File: src/rtl/sprite_dma_ctrl.sv
// Sprite DMA controller: a write of a page number to REG_ADDR halts the 6502 via RDY
// and copies 256 bytes from {page,$00..$FF} to DEST_ADDR, one bus cycle per clock.
module sprite_dma_ctrl #(
    parameter logic [15:0] REG_ADDR  = 16'h4014,
    parameter logic [15:0] DEST_ADDR = 16'h2004
) (
    input  logic        PHI0,
    input  logic        RES,
    input  logic [15:0] CPU_A,
    input  logic        CPU_RnW,
    input  logic [7:0]  CPU_D,
    input  logic [7:0]  BUS_D,
    output logic        RDY,
    output logic        DMA_GRANT,
    output logic [15:0] DMA_A,
    output logic        DMA_RnW,
    output logic [7:0]  DMA_D,
    output logic        BUSY
);

    typedef enum logic [2:0] {IDLE, HALT, ALIGN, READ, WRITE} state_t;

    state_t      state_q, state_d;
    logic [7:0]  idx_q, idx_d;
    logic [7:0]  page_q, page_d;
    logic        parity_q;

    logic        rdy_q, rdy_d;
    logic        grant_q, grant_d;
    logic [15:0] dmaAddr_q, dmaAddr_d;
    logic        dmaRnW_q, dmaRnW_d;
    logic [7:0]  dmaData_q, dmaData_d;
    logic        busy_q, busy_d;

    always_ff @(posedge PHI0) begin
        if (RES) begin
            state_q   <= IDLE;
            idx_q     <= 8'h00;
            page_q    <= 8'h00;
            parity_q  <= 1'b0;
            rdy_q     <= 1'b1;
            grant_q   <= 1'b0;
            dmaAddr_q <= 16'h0000;
            dmaRnW_q  <= 1'b1;
            dmaData_q <= 8'h00;
            busy_q    <= 1'b0;
        end else begin
            state_q   <= state_d;
            idx_q     <= idx_d;
            page_q    <= page_d;
            parity_q  <= ~parity_q;
            rdy_q     <= rdy_d;
            grant_q   <= grant_d;
            dmaAddr_q <= dmaAddr_d;
            dmaRnW_q  <= dmaRnW_d;
            dmaData_q <= dmaData_d;
            busy_q    <= busy_d;
        end
    end

    // HALT leaves on the stalled read; an ALIGN is inserted so READ lands on a GET cycle.
    always_comb begin
        state_d = state_q;
        idx_d   = idx_q;
        page_d  = page_q;
        case (state_q)
            IDLE: begin
                if (!grant_q && !CPU_RnW && (CPU_A == REG_ADDR)) begin
                    page_d  = CPU_D;
                    idx_d   = 8'h00;
                    state_d = HALT;
                end
            end
            HALT: begin
                if (CPU_RnW) begin
                    state_d = parity_q ? READ : ALIGN;
                end
            end
            ALIGN: state_d = READ;
            READ:  state_d = WRITE;
            WRITE: begin
                idx_d   = idx_q + 8'h01;
                state_d = (idx_q == 8'hFF) ? IDLE : READ;
            end
            default: state_d = IDLE;
        endcase
    end

    // Outputs are registered, so they are derived from the state being entered.
    always_comb begin
        rdy_d     = (state_d == IDLE);
        busy_d    = (state_d != IDLE);
        grant_d   = (state_d == ALIGN) || (state_d == READ) || (state_d == WRITE);
        dmaRnW_d  = (state_d != WRITE);
        dmaAddr_d = dmaAddr_q;
        if ((state_d == ALIGN) || (state_d == READ)) begin
            dmaAddr_d = {page_d, idx_d};
        end else if (state_d == WRITE) begin
            dmaAddr_d = DEST_ADDR;
        end
        dmaData_d = (state_q == READ) ? BUS_D : dmaData_q;
    end

    assign RDY       = rdy_q;
    assign DMA_GRANT = grant_q;
    assign DMA_A     = dmaAddr_q;
    assign DMA_RnW   = dmaRnW_q;
    assign DMA_D     = dmaData_q;
    assign BUSY      = busy_q;

endmodule

File: config.mk
export PLATFORM = asap7
export DESIGN_NAME = sprite_dma_ctrl
export DESIGN_NICKNAME = d
export VERILOG_FILES = /design/src/rtl/sprite_dma_ctrl.sv
export SDC_FILE = /design/constraint.sdc
export NUM_CORES = 1
export LEC_CHECK = 0
export BUFFER_PORTS_ARGS = -buffer_cell BUFx3_ASAP7_75t_R
export CAP_MARGIN = 20
export CORE_AREA = 1 1 11 11.2
export CORNER = WC
export CTS_CLUSTER_SIZE = 20
export DETAILED_ROUTE_END_ITERATION = 6
export DIE_AREA = 0 0 12 12.2
export PLACE_DENSITY = 0.62
export SLEW_MARGIN = 10
export SYNTH_ARGS = -nofsm -noshare
export SYNTH_HDL_FRONTEND = slang
export SYNTH_SLANG_ARGS = --single-unit
File: constraint.sdc
# times in ps, capacitances in fF
create_clock -name PHI0 -period 470 [get_ports PHI0]
set_clock_uncertainty 5 [all_clocks]
set_input_delay 23.5 -clock PHI0 [delete_from_list [all_inputs] [get_ports PHI0]]
set_output_delay 23.5 -clock PHI0 [all_outputs]
set_load 2 [all_outputs]
# Word level (Yosys, flattened, before mapping)
# Index checks and enable logic that the tools add are counted.
# op_classes
mux	11
n_bitwise	1
n_eq_ne	10
n_addsub	1
n_reduce_logical	10
# ops
operator	n
two-way mux 16 bit	2
two-way mux 8 bit	3
== test 16 x 15 -> 1 bit (second input constant)	1
one-hot mux 8 bit (2 select lines)	1
one-hot mux 3 bit (5 select lines)	1
== test 3 x 2 -> 1 bit (second input constant)	4
adder 8 x 1 -> 8 bit (second input constant)	1
== test 8 bit (second input constant)	1
== test 3 bit (second input constant)	2
logical NOT 3 bit	2
two-way mux 3 bit	2
== test 3 x 1 -> 1 bit (second input constant)	1
inequality test 3 bit (second input constant)	1
nonzero test 3 bit	1
logical AND 1 bit	2
logical NOT 1 bit	2
logical OR 1 bit	2
two-way mux 2 bit	1
nonzero test 2 bit	1
two-way mux 1 bit	1
inverter 1 bit	1
# word_totals
word_cells	43
out_inout_bits	28
regBits	48
inputBits	35

# Logic depth before layout (Yosys ltp)
# Gate-level depths: netlist of the first run.
# logic_depth
word_depth	8
depth_mapped	8
mapped_depth_nobuf	6

# Worst setup path before layout of the first run
# Ideal clock, no wire load.
# synth_path
kind	register to register
start	register idx_q[5]
end	register dmaAddr_q[7] (netlist: DMA_A[7])
arrival_time_ps	411.3
setup_time_ps	30.0
path_stages_with_launch	8
n_path_buf	2
synth_period_minus_slack_ps	446.3
setup_slack_ps	23.7
required_ps	435.0
cell_sequence	DFFHQNx1 OR4x1 OA211x2 OR3x1 BUFx6f BUFx2 OR3x1 OAI21x1
# synth_via
elab_chain_len	6
elab_cells_between_ends	11
cone_classes	add/sub (1); eq/ne (4); mux (4); reduce/logical (2)
# synth_rtl
element	line	rtl
start, declared	24	logic [7:0] idx_q, idx_d;
start signal, assigned	49	idx_q <= idx_d;
== test 8 bit	83	state_d = (idx_q == 8'hFF) ? IDLE : READ;
two-way mux 2 bit	83	
one-hot mux 3 bit (5 select lines)	66	case (state_q)
== test 3 x 2 -> 1 bit	96	if ((state_d == ALIGN) || (state_d == READ)) begin
logical OR 1 bit	96	
two-way mux 16 bit or nonzero test 2 bit (tied branches)	--	
end signal, assigned	54	dmaAddr_q <= dmaAddr_d;
end, declared	30	logic [15:0] dmaAddr_q, dmaAddr_d;
# Parallel ways exist; a longest one is shown, timed or not.
# A chain may end at the register's enable or synchronous reset.

# Worst setup path after layout of the first run
# layout_path
start	register state_q[0]
end	register dmaAddr_q[8] (netlist: DMA_A[8])
# layout_via
elab_chain_len	5
elab_cells_between_ends	15
cone_classes	eq/ne (7); mux (5); reduce/logical (3)
# layout_rtl
element	line	rtl
start, declared	23	state_t state_q, state_d;
start signal, assigned	48	state_q <= state_d;
== test 3 bit, or another cell as far along	66	
one-hot mux 3 bit (5 select lines)	66	
== test 3 x 2 -> 1 bit	96	
logical OR 1 bit	96	
two-way mux 16 bit or nonzero test 2 bit (tied branches)	--	
# Parallel ways exist; a longest one is shown, timed or not.

==> insert_results.sql, run 1 <==
INSERT INTO impl_metrics (metric_group, metric, value, unit) VALUES
('status', 'run_status', 'complete, no violations', ''),
('finish', 'final_cells', '415', ''),
('setup_path', 'critPathCapture', 'DMA_A[8]', ''),
('floorplan', 'core-area', '99.3', 'um2'),
('setup_path', 'top_family_by_delay_on_critical_path', 'simple AND/OR/NAND/NOR gates', ''),
('floorplan', 'rows', '37', ''),
('setup_path', 'worst_path_most_repeated_cell', 'OA211x2', ''),
('routing', 'via_count', '2453', ''),
('synth', 'netlist.area_leader.share', '0.425', ''),
('synth', 'yosys-top-cells-area', 'DFFHQNx1 42%, INVx1 6.1%, BUFx2 5.3%, OA211x2 5.3%, OAI21x1 3.9%', ''),
('synth', 'synthTopCellsByCount', '48 x DFFHQNx1, 46 x INVx1, 24 x BUFx2', ''),
('power', 'clock_power_share', '0.376', ''),
('cts', 'postCtsResizedCells', '0', ''),
('timing', 'fmax', '2.19', 'GHz'),
('power', 'part_of_the_power_in_registers', '0.553', ''),
('cts', 'cts_inserted_buffers', '5', ''),
('synth', 'post-synth-top-count-cell', 'DFFHQNx1', ''),
('cts', 'cts-root-buf', 'BUFx2', ''),
('setup_path', 'path_class', 'flip-flop to flip-flop', ''),
('power', 'combPwrFrac', '0.071', ''),
('routing', 'drc', '0', ''),
('synth', 'post_synthesis_cell_area', '33.0', 'um2'),
('cts', 'path_clk_slew', '68', 'ps'),
('timing', 'slew_violations', '0', ''),
('timing', 'setup-tns-final', '0', 'ps'),
('power', 'switching_share', '0.210', ''),
('finish', 'antenna-diode-count', '0', ''),
('synth', 'synth_seq_cells', '48', ''),
('finish', 'syn2layout_area_growth', '27.7', '%'),
('synth', 'synth_cell_type_count', '29', ''),
('global_routing', 'grt_start_max_net_pins', '21', ''),
('cts', 'cts_tree', 'built', ''),
('synth', 'yosys_warnings', '1', ''),
('floorplan', 'boundaryPins', '63', ''),
('power', 'power_leakage', '600', 'nW'),
('placement', 'dp_hpwl', '502', 'um'),
('synth', 'synth.net_count', '298', ''),
('power', 'power-per-cell-area', '4080', 'nW/um2'),
('finish', 'final_nets', '375', ''),
('setup_path', 'critical_path_depth', '6', ''),
('floorplan', 'fp.dieW', '12', 'um'),
('job', 'max_cap_violations', '0', ''),
('timing', 'timing.final.crit_share', '0.971', ''),
('floorplan', 'start_util', '0.332', ''),
('setup_path', 'r2r_endpoint', 'DMA_A[8]', ''),
('power', 'ir_drop', '1.65', 'mV'),
('setup_path', 'count_of_buffering_cells_on_the_critical_path_with_inverters_included', '1', ''),
('timing', 'grt_setup_unrepaired', 'no', ''),
('setup_path', 'path_max_fanout', '20', ''),
('timing', 'timing.final.crit_period', '457', 'ps'),
('setup_path', 'rr_worst_depth', '6', ''),
('timing', 'final-hold-violation-count', '0', ''),
('global_routing', 'globalRouteTotalUtil', '0.0563', ''),
('setup_path', 'critPathLaunchType', 'flip-flop', ''),
('synth', 'seq_area_frac_synth', '0.425', ''),
('placement', 'place.port_buffers', '62', ''),
('setup_path', 'crit_path_start', 'state_q[0]', ''),
('synth', 'yosys_most_used_dff', 'DFFHQNx1', ''),
('setup_path', 'critical_path.cell_chain', 'AND2x2 -> OA211x2 -> OR3x1 -> BUFx6f -> NAND2x1 -> OA211x2', ''),
('setup_path', 'cpMaxStageDelayCell', 'DFFHQNx1', ''),
('hold_path', 'hold_path_class', 'input port to flip-flop', ''),
('cts', 'sinks_on_clock_net', '48', ''),
('setup_path', 'critPathMaxStageDelay', '118', 'ps'),
('cts', 'clk_latency', '87', 'ps'),
('placement', 'place.detailed.instances', '383', ''),
('finish', 'drive_above_1_share', '0.463', ''),
('routing', 'final_routed_wire_length_divided_by_cell_count', '1.61', 'um'),
('synth', 'postSynthCellCount', '263', ''),
('cts', 'clock_path_buffers', '2', ''),
('routing', 'antenna_violating_nets_post_route', '0', ''),
('synth', 'postSynth.asyncResetShare', '0', '');
==> worst min-delay path, stage by stage <==
cell	delay, ps
BUFx3	21
INVx1	13
OR4x1	23
OA21x2	28
NOR2x1	14
==> repair_timing <==
item                                    CTS  global route
hold buffers                             22             1
endpoints found under the setup margin    0             5
setup buffers                             0             1
hold endpoints to repair                 24             1
==> kinds of logic after synthesis <==
| group | share of synthesized area |
|---|---|
| xor+xnor | 0.0146 |
| compound gates | 0.197 |
| buf+inv | 0.139 |
| flops | 0.425 |
| simple gates | 0.225 |
==> power groups by stage <==
| stage | clock network [mW] | logic (mW) | registers (mW) |
|---|---|---|---|
| finish | 0.0645 | 0.0121 | 0.0948 |
| global route | 0.0684 | 0.0127 | 0.0950 |
| CTS | 0.0654 | 0.0121 | 0.0949 |
| detailed placement | 0 | 0.00961 | 0.0988 |
| global placement | 0 | 0.00955 | 0.0988 |
| floorplan | 0 | 0.00343 | 0.0988 |
==> metal layers <==
metal  global-route usage  vias up  wire, um
M2                  0.121     1274       265
M4                 0.0182       46        47
M3                  0.115      122       321
M5                 0.0208        0        36
M7                      0        -         0
M6                      0        0         0
M1                      -     1011         -
==> per-stage QoR <==
| stage | area (um2) | total power [mW] | setup WS [ps] | hold slack [ps] | util |
|---|---|---|---|---|---|
| global placement | 39.2 | 0.108 | 36.6 | 70.8 | 0.395 |
| floorplan | 33.0 | 0.102 | 23.7 | 50.4 | - |
| CTS | 41.9 | 0.172 | 11.0 | 0.398 | 0.422 |
| global route | 42.1 | 0.176 | 2.15 | 0.975 | 0.424 |
| detailed placement | 39.2 | 0.108 | 28.0 | 69.3 | 0.395 |
| finish | 42.1 | 0.171 | 13.4 | 2.01 | 0.424 |
==> final cells by class <==
cell class | count | area [um2]
Fill cell | 511 | 57.2
Multi-Input combinational cell | 136 | 14.4
Sequential cell | 48 | 14.0
Timing Repair Buffer | 100 | 8.27
Inverter | 49 | 2.19
Tap cell | 74 | 2.16
Clock buffer | 7 | 1.01
Clock inverter | 1 | 0.0729
==> layout by cell type, fill, tap and decap left out <==
cell	Yosys	layout
NAND2x2	1	1
OAI21x1	11	11
NAND2x1	9	9
INVx1	46	46
OA21x2	6	6
NOR3x2	1	1
AND2x2	9	9
OR3x1	10	10
AO21x1	5	5
INVx2	3	3
OR2x2	10	10
BUFx24	0	1
OA211x2	15	15
AND3x1	12	12
OR4x1	12	12
AOI21x1	6	6
DFFHQNx1	48	48
BUFx10	0	1
AOI221x1	1	1
AO22x1	1	1
OR5x1	4	4
AO32x1	3	3
NOR2x1	8	8
AO22x2	1	1
OA22x2	1	1
XOR2x2	3	3
BUFx2	24	42
OAI22x1	5	5
AND4x1	2	2
BUFx6f	2	1
BUFx3	4	62
INVx3	0	1
==> worst min-delay path by stage <==
stage	to	slack, ps	cells past startpoint
5_1_grt	page_q[5]	1	5
4_1_cts	page_q[5]	0.4	5
6_report	page_q[5]	2	5
3_5_place_dp	state_q[0]	69	2
2_1_floorplan	page_q[0]	50	3
3_3_place_gp	state_q[0]	71	2
==> registers in the layout (all words and copies together), names as in the netlist <==
name and count:
RDY 1, idx_q 8, page_q 8, DMA_D 8, DMA_A 16, DMA_RnW 1
state_q 3, BUSY 1, parity_q 1, DMA_GRANT 1
No activity file was read; power rests on OpenSTA's default activity.
==> run 2: changes to the inputs <==
--- a/config.mk
+++ b/config.mk
@@ -12,7 +12,7 @@
 export CTS_CLUSTER_SIZE = 20
 export DETAILED_ROUTE_END_ITERATION = 6
 export DIE_AREA = 0 0 12 12.2
-export PLACE_DENSITY = 0.62
+export PLACE_DENSITY = 0.65
 export SLEW_MARGIN = 10
 export SYNTH_ARGS = -nofsm -noshare
 export SYNTH_HDL_FRONTEND = slang
==> insert_results.sql, run 2 (synthesis gave the netlist of run 1 again) <==
INSERT INTO impl_metrics (metric_group, metric, value, unit) VALUES
('routing', 'route.layer.m2.wl', '281', 'um'),
('hold_path', 'hold_path_class', 'input port to flip-flop', ''),
('routing', 'drt_initial_violations', '49', ''),
('finish', 'drive_above_1_share', '0.462', ''),
('floorplan', 'boundaryPins', '63', ''),
('finish', 'antenna-diode-count', '0', ''),
('placement', 'dp_hpwl', '490', 'um'),
('hold_path', 'timing.hold.worst_path_depth', '6', ''),
('power', 'ir_drop', '1.45', 'mV'),
('global_routing', 'global_route.usage.m4', '0.0203', ''),
('floorplan', 'fp.dieW', '12', 'um'),
('timing', 'fin_worst_hold_slack', '14.1', 'ps'),
('hold_path', 'hold_start', 'CPU_D[2]', ''),
('setup_path', 'end_kind', 'flip-flop', ''),
('placement', 'place.gp.congestion', '0.560', ''),
('timing', 'slew_violations', '0', ''),
('setup_path', 'r2r_endpoint', 'DMA_A[15]', ''),
('cts', 'postCtsResizedCells', '0', ''),
('power', 'power.internal', '0.115', 'mW'),
('finish', 'largest_register_ffs', '16', ''),
('routing', 'final_routed_wire_length_divided_by_cell_count', '1.56', 'um'),
('setup_path', 'path_max_fanout', '14', ''),
('global_routing', 'grt_pass1_wl', '1.03', 'mm'),
('cts', 'path_clk_slew', '73', 'ps'),
('finish', 'final_common_cell', 'BUFx3', ''),
('cts', 'sinks_on_clock_net', '48', ''),
('cts', 'cts_tree', 'built', ''),
('finish', 'layout.cells.most_common_list', '63 x BUFx3, 48 x DFFHQNx1, 46 x INVx1, 38 x BUFx2, 15 x OA211x2', ''),
('power', 'power-per-cell-area', '3630', 'nW/um2'),
('timing', 'setup-tns-final', '0', 'ps'),
('timing', 'grt_setup_unrepaired', 'no', ''),
('timing', 'timing.final.crit_period', '464', 'ps'),
('setup_path', 'rr_worst_depth', '6', ''),
('finish', 'final_nets', '374', ''),
('routing', 'detail_routed_via_count_per_cell', '5.93', ''),
('power', 'switching_share', '0.234', ''),
('cts', 'clock_path_buffers', '2', ''),
('power', 'part_of_the_power_in_registers', '0.626', ''),
('power', 'power_leakage', '595', 'nW'),
('timing', 'setup_violators_final', '0', ''),
('routing', 'firstDrtPassIters', '3', ''),
('setup_path', 'crit_required', '527', 'ps'),
('cts', 'cts-root-buf', 'BUFx2', ''),
('power', 'total_power', '0.151', 'mW'),
('floorplan', 'chipHeight', '12.2', 'um'),
('floorplan', 'area_of_the_die', '146', 'um2'),
('global_routing', 'groute.layer.m2.usage', '0.124', ''),
('routing', 'detailed_route_wl', '644', 'um'),
('cts', 'cts_inserted_buffers', '5', ''),
('status', 'run_status', 'complete, no violations', ''),
('timing', 'timing.final.crit_share', '0.986', ''),
('cts', 'h_tree_lvl_count', '2', ''),
('finish', 'syn2layout_area_growth', '26.6', '%'),
('routing', 'm3_wirelength', '279', 'um'),
('setup_path', 'worst_ep_arrival_time', '521', 'ps'),
('timing', 'worst_slew_pin_slew', '149', 'ps'),
('global_routing', 'globalRoutem3Util', '0.0994', ''),
('timing', 'slew-limit-headroom', '0.534', ''),
('timing', 'final-hold-violation-count', '0', ''),
('setup_path', 'rrSetupSlack', '6', 'ps'),
('job', 'max_cap_violations', '0', ''),
('hold_path', 'hold-path-endpoint', 'page_q[2]', ''),
('global_routing', 'grt_start_max_net_pins', '22', ''),
('routing', 'antenna_violating_nets_post_route', '0', ''),
('global_routing', 'grt-ovfl-total', '0', ''),
('power', 'clock_power_share', '0.294', ''),
('global_routing', 'grt_pass1_vias', '2315', ''),
('power', 'combPwrFrac', '0.080', ''),
('setup_path', 'critPathLaunchType', 'flip-flop', ''),
('timing', 'fmax', '2.16', 'GHz'),
('placement', 'place.port_buffers', '62', ''),
('global_routing', 'global_route.peak_usage_layer', 'M2', ''),
('cts', 'clk_latency', '87', 'ps'),
('routing', 'm4_wirelength', '57', 'um'),
('global_routing', 'globalRouteTotalUtil', '0.0524', ''),
('power', 'power_switching', '0.0354', 'mW'),
('routing', 'drc', '0', ''),
('setup_path', 'worstReg2RegStart', 'idx_q[3]', ''),
('setup_path', 'path_class', 'flip-flop to flip-flop', ''),
('floorplan', 'rows', '37', ''),
('floorplan', 'start_util', '0.332', ''),
('floorplan', 'core-area', '99.3', 'um2'),
('routing', 'via_count', '2455', '');
-- run 2: layout make-up --
class                      instances  area [um2]
inverter                          49        2.19
fill                             486        57.5
tap                               74        2.16
timing repair buffer              99        8.35
clock buffer                       6       0.481
clock inverter                     2       0.175
sequential                        48        14.0
multi-input combinational        136        14.4
-- run 2: what timing repair did --
| item | in CTS | in global routing |
|---|---|---|
| hold buffers | 14 | 8 |
| endpoints found under the setup margin | 0 | 2 |
| setup buffers | 0 | 2 |
| hold endpoints to repair | 13 | 8 |
-- run 2: how the worst max path moves through the flow --
stage                          start        end  slack [ps]
after detailed placement    idx_q[1]   DMA_A[8]          29
after global routing      state_q[0]  DMA_A[15]           1
after global placement    state_q[1]   DMA_A[8]          33
final                       idx_q[3]  DMA_A[15]           6
after floorplan             idx_q[5]   DMA_A[7]          24
after CTS                 state_q[1]   DMA_A[8]          13
-- run 2: routing by layer --
metal | vias to the layer above | part of all wire
M1 | 1009 | -
M2 | 1267 | 0.44
M3 | 148 | 0.43
M4 | 31 | 0.089
M5 | 0 | 0.039
M6 | 0 | 0
M7 | - | 0
-- run 2: stage by stage --
step | cells | utilization | setup WS [ps] | cell area, um2
global placement | 382 | 0.396 | 33.1 | 39.3
CTS | 404 | 0.413 | 12.9 | 41.0
floorplan | 263 | - | 23.7 | 33.0
detailed placement | 382 | 0.396 | 28.9 | 39.3
finish | 414 | 0.420 | 6.38 | 41.7
global route | 414 | 0.420 | 1.29 | 41.7
-- run 2: worst max-delay path: stages, from the launching register on --
cell and delay, ps:
DFFHQNx1 107, OR4x1 70, OA211x2 54, OR3x1 67
BUFx6f 48, NAND2x1 37, OA211x2 47
-- run 2: power by group through the flow --
stage / Combinational [mW] / Clock [mW] / Sequential [mW]
global placement: 0.00958 / 0 / 0.0988
CTS: 0.0112 / 0.0453 / 0.0948
detailed placement: 0.00962 / 0 / 0.0989
finish: 0.0120 / 0.0446 / 0.0948
global route: 0.0126 / 0.0487 / 0.0949
floorplan: 0.00343 / 0 / 0.0988
==> run 3: changes to the inputs <==
--- a/config.mk
+++ b/config.mk
@@ -7,12 +7,14 @@
 export LEC_CHECK = 0
 export BUFFER_PORTS_ARGS = -buffer_cell BUFx3_ASAP7_75t_R
 export CAP_MARGIN = 20
+export CELL_PAD_IN_SITES_DETAIL_PLACEMENT = 1
+export CELL_PAD_IN_SITES_GLOBAL_PLACEMENT = 1
 export CORE_AREA = 1 1 11 11.2
 export CORNER = WC
 export CTS_CLUSTER_SIZE = 20
 export DETAILED_ROUTE_END_ITERATION = 6
 export DIE_AREA = 0 0 12 12.2
-export PLACE_DENSITY = 0.65
+export PLACE_DENSITY = 0.78
 export SLEW_MARGIN = 10
 export SYNTH_ARGS = -nofsm -noshare
 export SYNTH_HDL_FRONTEND = slang
==> insert_results.sql, run 3 (synthesis gave the netlist of run 1 again) <==
INSERT INTO impl_metrics (metric_group, metric, value, unit) VALUES
('timing', 'timing.final.crit_share', '0.953', ''),
('cts', 'cts_tree', 'built', ''),
('hold_path', 'hold_path_class', 'input port to flip-flop', ''),
('finish', 'register_area', '14.0', 'um2'),
('finish', 'largest_register_ffs', '16', ''),
('placement', 'placedInstanceArea', '39.3', 'um2'),
('global_routing', 'globalRouteTotalUtil', '0.0580', ''),
('floorplan', 'area_of_the_die', '146', 'um2'),
('routing', 'antenna_violating_nets_post_route', '0', ''),
('power', 'total_power', '0.154', 'mW'),
('timing', 'timing.final.crit_period', '448', 'ps'),
('power', 'power_leakage', '587', 'nW'),
('routing', 'via_count', '2452', ''),
('finish', 'antenna-diode-count', '0', ''),
('power', 'ir_drop', '1.47', 'mV'),
('timing', 'worst_slew_pin_slew', '175', 'ps'),
('global_routing', 'grt_pass1_wl', '1.12', 'mm'),
('finish', 'utilization', '0.417', ''),
('cts', 'sinks_on_clock_net', '48', ''),
('global_routing', 'grt_start_max_net_pins', '21', ''),
('placement', 'place.gp.congestion', '0.565', ''),
('setup_path', 'critPathLaunchType', 'flip-flop', ''),
('routing', 'drc', '0', ''),
('setup_path', 'path_class', 'flip-flop to flip-flop', ''),
('routing', 'drt_initial_violations', '34', ''),
('finish', 'final_nets', '370', ''),
('routing', 'firstDrtPassIters', '2', ''),
('finish', 'multiInputGateArea', '14.4', 'um2'),
('timing', 'fin_worst_hold_slack', '3.84', 'ps'),
('timing', 'fmax', '2.23', 'GHz'),
('setup_path', 'critical_path.cell_chain', 'AND2x2 -> OA211x2 -> OR3x1 -> BUFx2 -> NOR2x1 -> AO32x1', ''),
('cts', 'postCtsSetupRepairBufs', '0', ''),
('routing', 'detail_routed_via_count_per_cell', '5.98', ''),
('setup_path', 'worst_ep_arrival_time', '504', 'ps'),
('timing', 'setup-tns-final', '0', 'ps'),
('status', 'run_status', 'complete, no violations', ''),
('routing', 'detailed_route_wl', '706', 'um'),
('setup_path', 'critPathMaxStageDelay', '116', 'ps'),
('placement', 'dp_hpwl', '538', 'um'),
('floorplan', 'rows', '37', ''),
('setup_path', 'path_max_fanout', '8', ''),
('timing', 'slew-limit-headroom', '0.453', ''),
('floorplan', 'chipHeight', '12.2', 'um'),
('timing', 'slew_violations', '0', ''),
('cts', 'path_clk_slew', '63', 'ps'),
('cts', 'clock_path_buffers', '2', ''),
('floorplan', 'boundaryPins', '63', ''),
('routing', 'final_routed_wire_length_divided_by_cell_count', '1.72', 'um'),
('floorplan', 'core-area', '99.3', 'um2'),
('finish', 'filler_cell_count', '656', ''),
('cts', 'postCtsResizedCells', '0', ''),
('floorplan', 'start_util', '0.332', ''),
('placement', 'place.port_buffers', '62', ''),
('finish', 'design_area', '41.3', 'um2'),
('cts', 'cts_inserted_buffers', '5', ''),
('cts', 'h_tree_lvl_count', '2', ''),
('placement', 'placement.setup.worst_slack', '35.6', 'ps'),
('finish', 'final_common_cell', 'BUFx3', ''),
('finish', 'syn2layout_area_growth', '25.5', '%'),
('cts', 'clk_latency', '86', 'ps'),
('finish', 'drive_above_1_share', '0.455', ''),
('cts', 'cts-root-buf', 'BUFx2', ''),
('power', 'power-per-cell-area', '3720', 'nW/um2'),
('timing', 'setup_violators_final', '0', ''),
('placement', 'place.detailed.instances', '384', ''),
('setup_path', 'cpMaxStageDelayCell', 'DFFHQNx1', ''),
('floorplan', 'fp.dieW', '12', 'um'),
('job', 'max_cap_violations', '0', ''),
('setup_path', 'end_kind', 'flip-flop', ''),
('setup_path', 'crit_required', '526', 'ps'),
('finish', 'layout.cells.most_common_list', '63 x BUFx3, 48 x DFFHQNx1, 46 x INVx1, 37 x BUFx2, 15 x OA211x2', ''),
('global_routing', 'grt_pass1_vias', '2367', ''),
('global_routing', 'grt-ovfl-total', '0', ''),
('timing', 'grt_setup_unrepaired', 'no', ''),
('finish', 'final_cells', '410', ''),
('timing', 'timing.final.ws_setup', '22.1', 'ps'),
('timing', 'final-hold-violation-count', '0', '');
## run 3: repair_timing
item | CTS | global route
setup endpoints to repair | 0 | 0
hold buffers | 8 | 10
endpoints found under the hold margin | 8 | 10
## run 3: worst paths after layout
path | slack (ps) | cells past startpoint | endpoint | startpoint
max | 22 | 6 | DMA_A[1] | state_q[0]
min | 4 | 5 | page_q[7] | CPU_D[7]
max reg2reg | 22 | 6 | DMA_A[1] | state_q[0]
min reg2reg | 79 | 1 | DMA_A[13] | DMA_A[13]
## run 3: area by class of cell
class,instances,area share
Clock buffer,7,0.0155
Clock inverter,1,0.00176
Inverter,49,0.0529
Multi-Input combinational cell,136,0.348
Sequential cell,48,0.339
Tap cell,74,0.0522
Timing Repair Buffer,95,0.191
## run 3: layer usage
metal / wire length, um / part of all wire / GRT usage
M4: 52 / 0.074 / 0.0203
M2: 291 / 0.41 / 0.131
M7: 0 / 0 / 0
M5: 25 / 0.035 / 0.0155
M6: 0 / 0 / 0
M3: 336 / 0.48 / 0.116
## run 3: report_power, final
group / leakage, nW / total [mW] / internal [mW] / switching [mW]
clock: 11.0 / 0.0475 / 0.0180 / 0.0295
sequential: 122 / 0.0948 / 0.0946 / 0.0000718
combinational: 454 / 0.0117 / 0.00682 / 0.00442
## run 3: critical path: cells and delay by family, from the launching register on
kind / cells / cell delay [ps]
AOI/OAI and AO/OA: 2 / 105
and+or+nand+nor: 3 / 148
DFF: 1 / 116
buffers and inverters: 1 / 51
